<file path="src/rtl/sample_rate_pkg.sv">
// Shared types, rate table and increment helper for the fractional-N sample timing generator.
package sample_rate_pkg;

  typedef enum logic [1:0] {
    RATE_48K  = 2'd0,
    RATE_44K1 = 2'd1,
    RATE_32K  = 2'd2,
    RATE_96K  = 2'd3
  } rate_sel_t;

  typedef enum logic {
    IDLE_S = 1'b0,
    RUN_S  = 1'b1
  } state_t;

  localparam int unsigned RATE_HZ [4] = '{48_000, 44_100, 32_000, 96_000};

  // Phase increment per clock: one os_tick is owed every CLK_HZ units of phase.
  function automatic int unsigned rate_inc(rate_sel_t sel, int unsigned osr);
    return RATE_HZ[sel] * osr;
  endfunction

endpackage

</file>
<file path="src/rtl/frac_divider.sv">
// Phase accumulator: adds inc each running cycle and flags a tick whenever a full CLK_HZ of phase is crossed.
module frac_divider #(
  parameter int unsigned CLK_HZ = 50_000_000,
  parameter int unsigned ACC_W  = 27
) (
  input  logic             clk_i,
  input  logic             reset_i,
  input  logic             run_i,
  input  logic [ACC_W-1:0] inc_i,
  output logic             tick_c_o
);

  localparam logic [ACC_W-1:0] LIMIT = ACC_W'(CLK_HZ);

  logic [ACC_W-1:0] acc_q;
  logic [ACC_W-1:0] acc_d;
  logic [ACC_W-1:0] sum_c;
  logic             wrap_c;

  // acc < CLK_HZ and inc < CLK_HZ, so the sum never exceeds ACC_W bits.
  always_comb begin
    sum_c    = acc_q + inc_i;
    wrap_c   = (sum_c >= LIMIT);
    acc_d    = wrap_c ? (sum_c - LIMIT) : sum_c;
    tick_c_o = run_i & wrap_c;
    if (!run_i) begin
      acc_d = '0;
    end
  end

  always_ff @(posedge clk_i) begin
    if (reset_i) begin
      acc_q <= '0;
    end else begin
      acc_q <= acc_d;
    end
  end

endmodule

</file>
<file path="src/rtl/sample_rate_gen.sv">
// Fractional-N sample timing generator: os_tick at fs*OSR, sample_tick and lrclk at fs,
// with frame-aligned runtime rate switching.
module sample_rate_gen
  import sample_rate_pkg::*;
#(
  parameter int unsigned CLK_HZ = 50_000_000,
  parameter int unsigned OSR    = 64,
  parameter int unsigned ACC_W  = 27
) (
  input  logic                    Clk,
  input  logic                    Reset,
  input  logic                    enable,
  input  logic [1:0]              rate_sel,
  output logic                    rate_ack,
  output logic                    os_tick,
  output logic                    sample_tick,
  output logic                    lrclk,
  output logic [$clog2(OSR)-1:0]  os_cnt
);

  localparam int unsigned CNT_W = $clog2(OSR);
  localparam logic [CNT_W-1:0] LAST = CNT_W'(OSR - 1);
  localparam logic [CNT_W-1:0] HALF = CNT_W'(OSR / 2);

  if ((OSR % 2) != 0 || OSR < 2 || OSR > 520) begin : g_osr_range_chk
    $error("sample_rate_gen: OSR must be even and within 2..520");
  end
  if (64'(96_000) * 64'(OSR) >= 64'(CLK_HZ)) begin : g_osr_rate_chk
    $error("sample_rate_gen: 96000*OSR must be below CLK_HZ");
  end
  if (64'(ACC_W) < 64'($clog2(64'(2) * 64'(CLK_HZ)))) begin : g_acc_w_chk
    $error("sample_rate_gen: ACC_W too narrow for 2*CLK_HZ");
  end

  state_t           state_q;
  rate_sel_t        active_q;
  rate_sel_t        pend_rate_q;
  logic             pend_valid_q;
  logic             applied_q;

  logic [ACC_W-1:0] inc_c;
  logic             tick_c;
  logic             last_c;
  logic             frame_end_c;
  logic             apply_c;
  logic [CNT_W-1:0] cnt_next_c;

  frac_divider #(
    .CLK_HZ (CLK_HZ),
    .ACC_W  (ACC_W)
  ) u_frac_divider (
    .clk_i    (Clk),
    .reset_i  (Reset),
    .run_i    (enable),
    .inc_i    (inc_c),
    .tick_c_o (tick_c)
  );

  // Frame bookkeeping for the tick about to be registered.
  always_comb begin
    inc_c       = ACC_W'(rate_inc(active_q, OSR));
    last_c      = (os_cnt == LAST);
    frame_end_c = tick_c & last_c;
    apply_c     = frame_end_c & pend_valid_q;
    cnt_next_c  = os_cnt;
    if (tick_c) begin
      cnt_next_c = last_c ? '0 : os_cnt + CNT_W'(1);
    end
  end

  // Rate switches only land on a frame boundary; the accumulator keeps its phase.
  always_ff @(posedge Clk) begin
    if (Reset || !enable) begin
      state_q      <= IDLE_S;
      active_q     <= rate_sel_t'(rate_sel);
      pend_rate_q  <= RATE_48K;
      pend_valid_q <= 1'b0;
      applied_q    <= 1'b0;
      rate_ack     <= 1'b0;
      os_tick      <= 1'b0;
      sample_tick  <= 1'b0;
      lrclk        <= 1'b0;
      os_cnt       <= '0;
    end else begin
      state_q     <= RUN_S;
      os_tick     <= tick_c;
      sample_tick <= frame_end_c;
      os_cnt      <= cnt_next_c;
      lrclk       <= (cnt_next_c >= HALF);
      applied_q   <= apply_c;
      rate_ack    <= applied_q;
      if (apply_c) begin
        active_q     <= pend_rate_q;
        pend_valid_q <= 1'b0;
      end else if (state_q == RUN_S) begin
        pend_rate_q  <= rate_sel_t'(rate_sel);
        pend_valid_q <= (rate_sel_t'(rate_sel) != active_q);
      end
    end
  end

endmodule

</file>
<file path="config.mk">
export PLATFORM = ihp-sg13g2
export DESIGN_NAME = sample_rate_gen
export DESIGN_NICKNAME = d
export VERILOG_FILES = /design/src/rtl/sample_rate_pkg.sv /design/src/rtl/frac_divider.sv /design/src/rtl/sample_rate_gen.sv
export SDC_FILE = /design/constraint.sdc
export NUM_CORES = 1
export LEC_CHECK = 0
export ABC_AREA = 1
export BUFFER_PORTS_ARGS = -buffer_cell sg13g2_buf_2
export CAP_MARGIN = 20
export CORE_MARGIN = 24
export CORE_UTILIZATION = 55
export CTS_CLUSTER_SIZE = 5
export DETAILED_ROUTE_END_ITERATION = 10
export HOLD_SLACK_MARGIN = 0.03
export PLACE_DENSITY_LB_ADDON = 0.2
export SLEW_MARGIN = 20
export SYNTH_ARGS = -nofsm -noshare
export SYNTH_HDL_FRONTEND = slang
export SYNTH_SLANG_ARGS = --single-unit
</file>
<file path="constraint.sdc">
create_clock -name Clk -period 3.6 [get_ports Clk]
set_input_delay 0.72 -clock Clk [delete_from_list [all_inputs] [get_ports Clk]]
set_output_delay 0.72 -clock Clk [all_outputs]
set_load 0.02 [all_outputs]
</file>
-- Yosys cells after proc, flatten, opt, wreduce, memory -nomap -nowiden
Index checks and enable logic that the tools add are counted.
- eq/ne operators: 2
- bitwise operators: 6
- magnitude comparators: 3
- add/subtract/negate cells: 3
- multiplexer cells: 9
- reductions and logical operators: 6
- operators by type and width (kind ; count):
    $bmux 32 s2 ; 1
    $mux 21 ; 2
    $add 27x27->27 ; 1
    $ge 27x26->1 const B ; 1
    $mux 27 ; 1
    $sub 27x26->27 const B ; 1
    $mux 6 ; 2
    $add 6x1->6 const B ; 1
    $eq 6x6->1 const B ; 1
    $ge 6x6->1 const B ; 1
    $mux 2 ; 2
    $reduce_or 2->1 ; 2
    $and 1x1->1 ; 3
    $ge 3x3->1 const B ; 1
    $not 2->3 ; 1
    $ne 2x2->1 ; 1
    $not 1->1 ; 2
    $reduce_and 2->1 ; 1
    $reduce_bool 2->1 ; 1
    $logic_not 1->1 ; 1
    $logic_or 1x1->1 ; 1
    $mux 1 ; 1
- logic and storage cells: 40
- output and inout port bits: 10
- bits of input ports: 5
- register bits after elaboration: 44

-- Depth between registers and ports, before layout
Gate-level depths: netlist of the first run.
- depth after elaboration: 11
- mapped depth: 29
- gate-level depth less buffers: 28

-- By module
A second synthesis of the first run with hierarchy kept.
- cells, all modules: 458
- area total of the unflattened synthesis: 5590.1 µm²
- by module, submodules not included (module ; cells each ; instances ; seq. area each (µm²) ; area each (µm²)):
    frac_divider ; 373 ; 1 ; 1322.7 ; 4256.5
    sample_rate_gen ; 85 ; 1 ; 783.8 ; 1333.6

-- Worst setup path before layout of the first run
Ideal clock, no wire load.
- path type: flip-flop to flip-flop
- start point: reg active_q[1]
- end point: reg pend_rate_q[0]
- setup time: 118 ps
- path slack: 1057 ps
- buffers on the path: 1
- arrival: 2425 ps
- data required time: 3482 ps
- clock period less this slack: 2543 ps
- stages on the path, launching flop included: 27
- path through: dfrbpq_1 buf_8 inv_4 nand2_1 xnor2_1 nand3_1 nand2_1 nand3_1 nand2_1 xor2_1 nand2_2 nand2_2 nand2_2 nand2_2 nor2b_1 nand3_1 nor2_1 nand2_2 nand2_2 nand2_2 nand2_2 nand4_1 nor3_2 nand4_1 nand2_1 nand2b_1 nor2b_1
- cells in the longest elaborated chain, start to end: 11
- elaborated cells between the ends (all ways): 12
- those cells by class: 1 x add/sub; 2 x order compare; 3 x mux; 5 x bitwise; 1 x reduce/logical
- ends and longest elaborated chain (item ; line ; RTL):
    start, declared ; sample_rate_gen.sv:36 ; rate_sel_t active_q;
    start signal, assigned ; sample_rate_gen.sv:75 ; active_q <= rate_sel_t'(rate_sel);
    start signal, assigned ; sample_rate_gen.sv:93 ; active_q <= pend_rate_q;
    $not 2->3 (implied by the code) * ; sample_rate_pkg.sv:20 ; return RATE_HZ[sel] * osr;
    $ge 3x3->1 (implied by the code) / $bmux 32 s2 (equally long branches) ; sample_rate_pkg.sv:20 ;
    $mux 21 (implied by the code) * (2 in a row) ; sample_rate_pkg.sv:20 ;
    $add 27x27->27 * ; frac_divider.sv:22 ; sum_c = acc_q + inc_i;
    $ge 27x26->1 * ; frac_divider.sv:23 ; wrap_c = (sum_c >= LIMIT);
    $and 1x1->1 * ; frac_divider.sv:25 ; tick_c_o = run_i & wrap_c;
    $and 1x1->1 * ; sample_rate_gen.sv:63 ; frame_end_c = tick_c & last_c;
    $and 1x1->1 * ; sample_rate_gen.sv:64 ; apply_c = frame_end_c & pend_valid_q;
    $not 1->1 (no source line) * ; n/a ;
    $reduce_and 2->1 (no source line) * ; n/a ;
    end signal, assigned ; sample_rate_gen.sv:96 ; pend_rate_q <= rate_sel_t'(rate_sel);
    end, declared ; sample_rate_gen.sv:37 ; rate_sel_t pend_rate_q;
Mark *: on every way between the ends. The rest lies on a longest branch, timed or not.
A chain may end at the register's enable or synchronous reset.

-- Worst setup path in the final report of the first run
Same ends and word-level chain as after synthesis.

==> results.toml, run 1 <==
[status]
status = "finished clean"

[sta]
fmax_mhz = 318
final_hold_viol_count = 0
final.setup.tns_ps = 0
finalSetupViolCount = 0
drv_fanout = 0
maxSlewHeadroom = 0.889
worst_slew_pin_slew_ps = 279
period_minus_slack_ps = 3150
period_share = 0.874
fin_ws_ps = 454
slew_viol_final = 0
skew_ps = 9.41
grt_setup_unrepaired = "false"

[cells_and_area]
fill_cells = 420
final_common_cell = "nand2_1"
drive_gt1_frac = 0.116
finalInstanceArea_um2 = 4560
synthToLayoutAreaGrowth_pct = 12.8
diodes = 0
final_cell_mix = "nand2_1, inv_1, dfrbpq_1, tiehi, nor2_1"
nets = 364

[worst_setup_path]
critPathLaunchType = "flop"
crit_path_end_kind = "flop"
rrSetupSlack_ps = 450
worstPathRequired_ps = 3700
slowest_stage = "dfrbpq_1"
path_buf_inv = 1
rr_endpoint = "pend_rate_q[0]$_SDFFE_PP0P_"
critPathMaxStageDelay_ps = 280
arrival_ps = 3250
r2r_start = "active_q[1]$_DFFE_PP_"
cp_top_family = "simple AND/OR/NAND/NOR gates"
cpMostUsedCell = "nand2_2"
critical_path_class = "flop to flop"
cp_max_fo = 8
r2r_cells = 25

[die]
die_area_um2 = 17900
dieWidth_um = 134
core-area_um2 = 7110
nWellTaps = 0
io_pins = 15
dieHeight_um = 134
num_rows = 22
start_util = 0.569

[grt]
grt_pass1_vias = 1852
grt_max_degree = 9
grt_overflow = 0
grt.total_usage = 0.0523
antenna_found_initial = 0
grt_pass1_wl_um = 10600

[clocking]
htree_levels = 3
clkTransAtPathRegs_ps = 40
cts_root_buf = "buf_4"
postCtsSetupBuffers = 0
clockBufferDepth = 2
cts_tree = "built"
cts.sinks = 36
cts-resized-gates = 0
clock_latency_ps = 220
hold_buffers = 0
cts_buffers = 9

[placed_design]
io_buffer_count = 14
pre_cts_ws_ps = 532
gp_congestion = 0.494
dp_hpwl_um = 5210
placed_cell_area_um2 = 4410

[route]
drc = 0
wl_per_cell_um = 18.2
drt_first_pass_iters = 4
routed_wl_um = 6570
ant_nets = 0
drtIter0Drc = 122
vias = 1914
vias_per_cell = 5.30

[pwr]
p_leak_uw = 0.168
peakVddDrop_v = 0.00155
power_density_nw_per_um2 = 200
fin_total_pwr_uw = 911

[logic_synthesis]
yosysSeqAreaShare = 0.436
synth.avg_cell_area_um2 = 13.5
yosys.cell_types.count = 23
postSynthCellCount = 299
yosysWarnings = 1
syn_area_um2 = 4050
synth_seq_cells = 36

[worst_hold_path]
hold_class = "flop to flop"
hold_path_startpoint = "applied_q$_SDFF_PP0_"
hold_end = "rate_ack$_SDFF_PP0_"
whs_path_depth = 1

[job]
drv_cap = 0
registers in the layout (all words and copies together) (netlist names):
name                  count
active_q                  2
applied_q                 1
lrclk                     1
os_cnt                    5
os_tick                   1
pend_rate_q               2
pend_valid_q              1
rate_ack                  1
sample_tick               1
state_q                   1
u_frac_divider.acc_q     20
logic make-up after synthesis:
logic type / count (synthesis) / synth area share
AO/OA/AOI/OAI: 34 / 0.0771
XOR/XNOR: 21 / 0.0753
buffers and inverters: 44 / 0.0673
flip-flops: 36 / 0.436
other: 1 / 0.00179
AND/OR/NAND/NOR: 163 / 0.343
how the worst max path moves through the flow:
stage | from | endpoint | depth (start not counted)
detailed placement | active_q[1]$_DFFE_PP_ | pend_rate_q[1]$_SDFFE_PP0P_ | 25
global placement | active_q[1]$_DFFE_PP_ | pend_rate_q[0]$_SDFFE_PP0P_ | 26
CTS | active_q[1]$_DFFE_PP_ | pend_rate_q[0]$_SDFFE_PP0P_ | 25
finish | active_q[1]$_DFFE_PP_ | pend_rate_q[0]$_SDFFE_PP0P_ | 25
floorplan | active_q[1]$_DFFE_PP_ | pend_rate_q[0]$_SDFFE_PP0P_ | 26
global route | active_q[1]$_DFFE_PP_ | pend_rate_q[1]$_SDFFE_PP0P_ | 25
per-layer routing:
layer | GRT usage | vias to the layer above | wire length (um)
Metal5 | 0 | - | 0
Metal4 | 0 | 0 | 218
Metal3 | 0.0792 | 44 | 2680
Metal2 | 0.137 | 814 | 3670
Metal1 | - | 1056 | -
metrics by stage:
stage / instances / hold slack [ps] / util
3_3_place_gp: 348 / 248 / 0.621
3_5_place_dp: 348 / 261 / 0.621
5_1_grt: 361 / 282 / 0.642
4_1_cts: 361 / 275 / 0.642
6_report: 361 / 275 / 0.642
2_1_floorplan: 334 / 246 / -
cell usage after synthesis, drive strengths merged:
| library cell | number | area, um2 |
|---|---|---|
| a21o | 1 | 12.7 |
| a21oi | 17 | 154 |
| and2 | 1 | 9.07 |
| and3 | 1 | 12.7 |
| buf | 6 | 59.9 |
| dfrbpq | 36 | 1760 |
| inv | 38 | 212 |
| nand2 | 60 | 479 |
| nand2b | 10 | 90.7 |
| nand3 | 17 | 154 |
| nand4 | 4 | 43.5 |
| nor2 | 37 | 283 |
| nor2b | 16 | 145 |
| nor3 | 17 | 169 |
| o21ai | 16 | 145 |
| tiehi | 1 | 7.26 |
| xnor2 | 12 | 174 |
| xor2 | 9 | 131 |
power breakdown:
part           internal, uW  switching [uW]
Clock                  94.9            96.6
Sequential              562            9.33
Combinational          55.6            92.3
cell type report:
| cell class | count | area (um2) | share of cell area |
|---|---|---|---|
| clock buffers | 9 | 131 | 0.0286 |
| clock inverters | 4 | 21.8 | 0.00477 |
| inverters | 38 | 212 | 0.0465 |
| multi-input cells | 218 | 2000 | 0.439 |
| flip-flops and latches | 36 | 1760 | 0.386 |
| tie cells | 36 | 261 | 0.0573 |
| repair buffers | 20 | 171 | 0.0374 |
Power figures use the tool's default switching activity.
==> run 2: changes to the inputs <==
--- a/config.mk
+++ b/config.mk
@@ -13,7 +13,7 @@
 export CTS_CLUSTER_SIZE = 5
 export DETAILED_ROUTE_END_ITERATION = 10
 export HOLD_SLACK_MARGIN = 0.03
-export PLACE_DENSITY_LB_ADDON = 0.2
+export PLACE_DENSITY = 0.75
 export SLEW_MARGIN = 20
 export SYNTH_ARGS = -nofsm -noshare
 export SYNTH_HDL_FRONTEND = slang
==> results.toml, run 2 (synthesis results as in run 1) <==
[status]
status = "finished clean"

[pwr]
peakVddDrop_v = 0.00513
p_sw_frac = 0.216
seq_power_share = 0.628
power_density_nw_per_um2 = 199
power.net_switching_uw = 196
p_leak_uw = 0.175
comb_power_share = 0.163
cellInternalPower_uw = 712
clkPwrFrac = 0.209

[worst_setup_path]
arrival_ps = 3320
cp_max_fo = 8
critPathLaunchType = "flop"
worstPathRequired_ps = 3710
rrSetupSlack_ps = 390
r2r_cells = 26
crit_path_end_kind = "flop"
rr_endpoint = "pend_rate_q[0]$_SDFFE_PP0P_"
critical_path_class = "flop to flop"
r2r_start = "active_q[1]$_DFFE_PP_"

[route]
dr_wl_metal3_um = 2650
wl_metal2_um = 3750
vias_per_cell = 5.18
drc = 0
wl_per_cell_um = 18.0
drt_first_pass_iters = 4
vias = 1871
drtIter0Drc = 118
routed_wl_um = 6500
ant_nets = 0
dr_wl_metal4_um = 108

[sta]
drv_fanout = 0
final.setup.tns_ps = 0
finalSetupViolCount = 0
period_share = 0.893
holdWs_ps = 259
final_hold_viol_count = 0
period_minus_slack_ps = 3210
grt_setup_unrepaired = "false"
maxSlewHeadroom = 0.887
worst_slew_pin_slew_ps = 285
slew_viol_final = 0
fin_ws_ps = 386
skew_ps = 10.0
fmax_mhz = 311

[cells_and_area]
drive_gt1_frac = 0.116
multi_input_area_um2 = 2000
regArea_um2 = 1760
synthToLayoutAreaGrowth_pct = 12.8
reg_top3 = "u_frac_divider.acc_q x20, os_cnt x5"
stdcell_count = 361
final_cell_mix = "nand2_1, inv_1, dfrbpq_1, tiehi, nor2_1"
nets = 364
diodes = 0
fill_cells = 379
top_register = "u_frac_divider.acc_q"
final_common_cell = "nand2_1"
largest_reg_flops = 20

[worst_hold_path]
whs_path_depth = 1
hold_end = "rate_ack$_SDFF_PP0_"
hold_class = "flop to flop"
hold_path_startpoint = "applied_q$_SDFF_PP0_"

[grt]
top_usage_layer = "Metal2"
grtUsagemetal3 = 0.0814
grt_pass1_vias = 1965
grt_pass1_wl_um = 11000
antenna_found_initial = 0
metal2_usage = 0.142
grt.total_usage = 0.0540
grt_overflow = 0
metal4_usage = 0
grt_max_degree = 9

[placed_design]
dp_hpwl_um = 5300
pre_cts_ws_ps = 444
dp_cells = 348
gp_congestion = 0.504
io_buffer_count = 14

[clocking]
clockBufferDepth = 2
cts_root_buf = "buf_4"
clock_latency_ps = 230
postCtsSetupBuffers = 0
cts_tree = "built"
cts-resized-gates = 0
cts.sinks = 36
cts_buffers = 9
htree_levels = 3
hold_buffers = 0
clkTransAtPathRegs_ps = 40

[job]
drv_cap = 0

[die]
core-area_um2 = 7110
start_util = 0.569
nWellTaps = 0
die_area_um2 = 17900
dieWidth_um = 134
num_rows = 22
io_pins = 15
dieHeight_um = 134
==> run 2: cell counts in the layout (fill, tap and decap cells not counted) <==
Identical to the previous run, type by type.
==> run 2: worst max-delay path by stage <==
stage                                from  slack [ps]                           to
floorplan           active_q[1]$_DFFE_PP_        1060  pend_rate_q[0]$_SDFFE_PP0P_
global placement    active_q[1]$_DFFE_PP_         620  pend_rate_q[0]$_SDFFE_PP0P_
detailed placement  active_q[1]$_DFFE_PP_         440  pend_rate_q[1]$_SDFFE_PP0P_
CTS                 active_q[1]$_DFFE_PP_         430  pend_rate_q[0]$_SDFFE_PP0P_
global route        active_q[1]$_DFFE_PP_         100        active_q[1]$_DFFE_PP_
finish              active_q[1]$_DFFE_PP_         390  pend_rate_q[0]$_SDFFE_PP0P_
==> run 2: stage by stage <==
stage,instance area [um2],util,total power (uW)
after floorplan,4300,-,695
after global routing,4560,0.642,951
final,4560,0.642,909
after detailed placement,4410,0.621,723
after global placement,4410,0.621,721
after CTS,4560,0.642,912
==> run 2: power by group through the flow <==
| stage | registers [uW] | clock network, uW | logic [uW] |
|---|---|---|---|
| CTS | 571 | 195 | 147 |
| global placement | 577 | 0 | 143 |
| global route | 572 | 213 | 167 |
| floorplan | 574 | 0 | 121 |
| finish | 571 | 190 | 148 |
| detailed placement | 577 | 0 | 146 |
==> run 2: critical path, cell delays in order, from the launching register on <==
cell	delay, ps
dfrbpq_1	280
inv_4	60
nand2_1	190
xnor2_1	200
nand4_1	160
nand2_1	80
nand3_1	90
nand2_1	70
nand2_1	60
nand2_1	50
nand2_1	60
nand2b_1	50
nand2_1	140
nand2_2	70
nor2b_1	110
nand3_1	150
nor2_1	110
nand2_2	70
nand2_2	50
nand2_2	60
nand2_2	70
nand4_1	200
nor3_2	180
nand4_1	300
nand2_1	110
nand2b_1	70
nor2b_1	70
==> run 2: area by class of cell <==
cell class,instances,share of cell area
clock buffer,9,0.0286
inverter,38,0.0465
multi-input combinational,218,0.439
timing repair buffer,20,0.0374
tie,36,0.0573
sequential,36,0.386
clock inverter,4,0.00477
==> run 2: metal layers <==
layer   part of all wire  up-vias
Metal5                 0        -
Metal4             0.017        0
Metal3              0.41       19
Metal2              0.58      793
Metal1                 -     1059
==> run 3: changes to the inputs <==
--- a/config.mk
+++ b/config.mk
@@ -13,8 +13,9 @@
 export CTS_CLUSTER_SIZE = 5
 export DETAILED_ROUTE_END_ITERATION = 10
 export HOLD_SLACK_MARGIN = 0.03
-export PLACE_DENSITY = 0.75
+export PLACE_DENSITY = 0.73
 export SLEW_MARGIN = 20
 export SYNTH_ARGS = -nofsm -noshare
 export SYNTH_HDL_FRONTEND = slang
+export SYNTH_HIERARCHICAL = 1
 export SYNTH_SLANG_ARGS = --single-unit
==> results.toml, run 3 <==
[logic_synthesis]
yosys.area.top_type_share = 0.377
synth.avg_cell_area_um2 = 12.2
synth.most_common_cell = "nand2_1"
synth_seq_cells = 43
yosysSeqAreaShare = 0.377
postSynthCellCount = 458
yosys-top-cells-area = "dfrbpq_1, nand2_1, nor2_1, inv_1, a21oi_1"
synth_flop_cell = "dfrbpq_1"
syn_area_um2 = 5590
yosysWarnings = 4
netlist_top_cells_count = "nand2_1, nor2_1, inv_1, dfrbpq_1, a21oi_1"
yosys.cell_types.count = 29
synth_area_leader_cell = "dfrbpq_1"

[worst_setup_path]
worstPathRequired_ps = 3720
cpMostUsedCell = "nand2_2"
cp_max_fo = 7
critPathLaunchType = "flop"
critPathMaxStageDelay_ps = 220
slowest_stage = "dfrbpq_1"
crit_path_end_kind = "flop"
arrival_ps = 3200
critical_path_class = "flop to flop"

[die]
io_pins = 15
dieWidth_um = 149
nWellTaps = 0
num_rows = 26
die_area_um2 = 22100
core-area_um2 = 9910
start_util = 0.564
dieHeight_um = 149

[route]
dr_wl_metal4_um = 158
routed_wl_um = 8640
ant_nets = 0
dr_wl_metal3_um = 3870
vias_per_cell = 4.95
drt_first_pass_iters = 4
drc = 0
wl_per_cell_um = 15.4
vias = 2781
wl_metal2_um = 4610
drtIter0Drc = 131

[sta]
final.setup.tns_ps = 0
maxSlewHeadroom = 0.828
fmax_mhz = 324
skew_ps = 9.16
slew_viol_final = 0
period_minus_slack_ps = 3080
drv_fanout = 0
finalSetupViolCount = 0
final_hold_viol_count = 0
worst_slew_pin_slew_ps = 431
holdWs_ps = 266
period_share = 0.856

[pwr]
peakVddDrop_v = 0.00338
power_density_nw_per_um2 = 217
p_leak_uw = 0.239

[cells_and_area]
final_common_cell = "nand2_1"
fill_cells = 543
nets = 564
final_util = 0.647
largest_reg_flops = 27
top_register = "u_frac_divider/acc_q"
synthToLayoutAreaGrowth_pct = 14.7
final_cell_mix = "nand2_1, inv_1, nor2_1"
diodes = 0
stdcell_count = 562
reg_top3 = "u_frac_divider/acc_q x27, os_cnt x5"
drive_gt1_frac = 0.116

[grt]
grt.total_usage = 0.0576
antenna_found_initial = 0
grt_pass1_wl_um = 14800
grt_pass1_vias = 2782
grt_overflow = 0
grt_max_degree = 9

[clocking]
clkTransAtPathRegs_ps = 40
cts_root_buf = "buf_4"
cts-resized-gates = 0
clockBufferDepth = 2
cts_tree = "built"
clock_latency_ps = 240
htree_levels = 3
cts.sinks = 43
cts_buffers = 9

[placed_design]
dp_cells = 545
dp_hpwl_um = 6990
io_buffer_count = 14
gp_congestion = 0.514

[worst_hold_path]
hold_class = "flop to flop"

[status]
status = "finished clean"

[job]
drv_cap = 0
run 3: cell count changes in the layout (fill, tap and decap cells not counted), moves of 4 or more:
cell      delta
a21oi_1     +12
nand2b_1     -5
nor2_1      +32
tielo       +30
nand3_1      +8
inv_1       +27
dfrbpq_1     +7
nand2_1     +51
nand2_2     +12
or2_1        +4
tiehi        +9
run 3: critical path, delay by kind of cell, from the launching register on:
family / cells / cell delay, ps
AOI/OAI and AO/OA: 2 / 150
and+or+nand+nor: 22 / 2100
xor gates and xnor gates: 1 / 140
buffers and inverters: 5 / 380
DFF: 1 / 220
run 3: routing by layer:
metal   share of wire  global-route usage  vias to the layer above
Metal1              -                   -                     1590
Metal2           0.53               0.140                     1163
Metal3           0.45              0.0950                       28
Metal4          0.018                   0                        0
Metal5              0                   0                        -
run 3: power by group:
| group | switching [uW] | internal, uW |
|---|---|---|
| Combinational | 283 | 166 |
| Sequential | 17.0 | 712 |
| Clock | 116 | 96.1 |
run 3: layout make-up:
cell class / instances / area (um2) / area share
clock inverters: 5 / 27.2 / 0.00424
multi-input cells: 343 / 3050 / 0.475
clock buffers: 9 / 131 / 0.0204
repair buffers: 23 / 201 / 0.0314
inverters: 64 / 354 / 0.0552
flip-flops and latches: 43 / 2110 / 0.329
tie cells: 75 / 544 / 0.0849
run 3: cell families after synthesis:
logic type / share of synthesized area
and+or+nand+nor: 0.404
other: 0.00389
AOI/OAI and AO/OA: 0.0941
xor gates and xnor gates: 0.0467
DFF: 0.377
buffers and inverters: 0.0740
run 3: repair_timing:
| action | CTS | global route |
|---|---|---|
| setup endpoints to repair | 0 | 6 |
| setup buffers | 0 | 3 |
| hold buffers | 0 | 0 |
run 3: worst paths after layout:
check	from	to	slack, ps	cells past startpoint
worst max-delay path	active_q[0]$_DFFE_PP_	pend_rate_q[1]$_SDFFE_PP0P_	520	30
worst min-delay path	applied_q$_SDFF_PP0_	rate_ack$_SDFF_PP0_	270	1
worst min register to register	applied_q$_SDFF_PP0_	rate_ack$_SDFF_PP0_	270	1
worst max register to register	active_q[0]$_DFFE_PP_	pend_rate_q[1]$_SDFFE_PP0P_	520	30
run 3: through the flow:
step	total power (uW)	cell area [um2]	setup WS [ps]
finish	1390	6410	517
global route	1480	6410	-3.01
CTS	1390	6380	335
detailed placement	1170	6220	352
global placement	1170	6220	455
floorplan	1100	6110	825
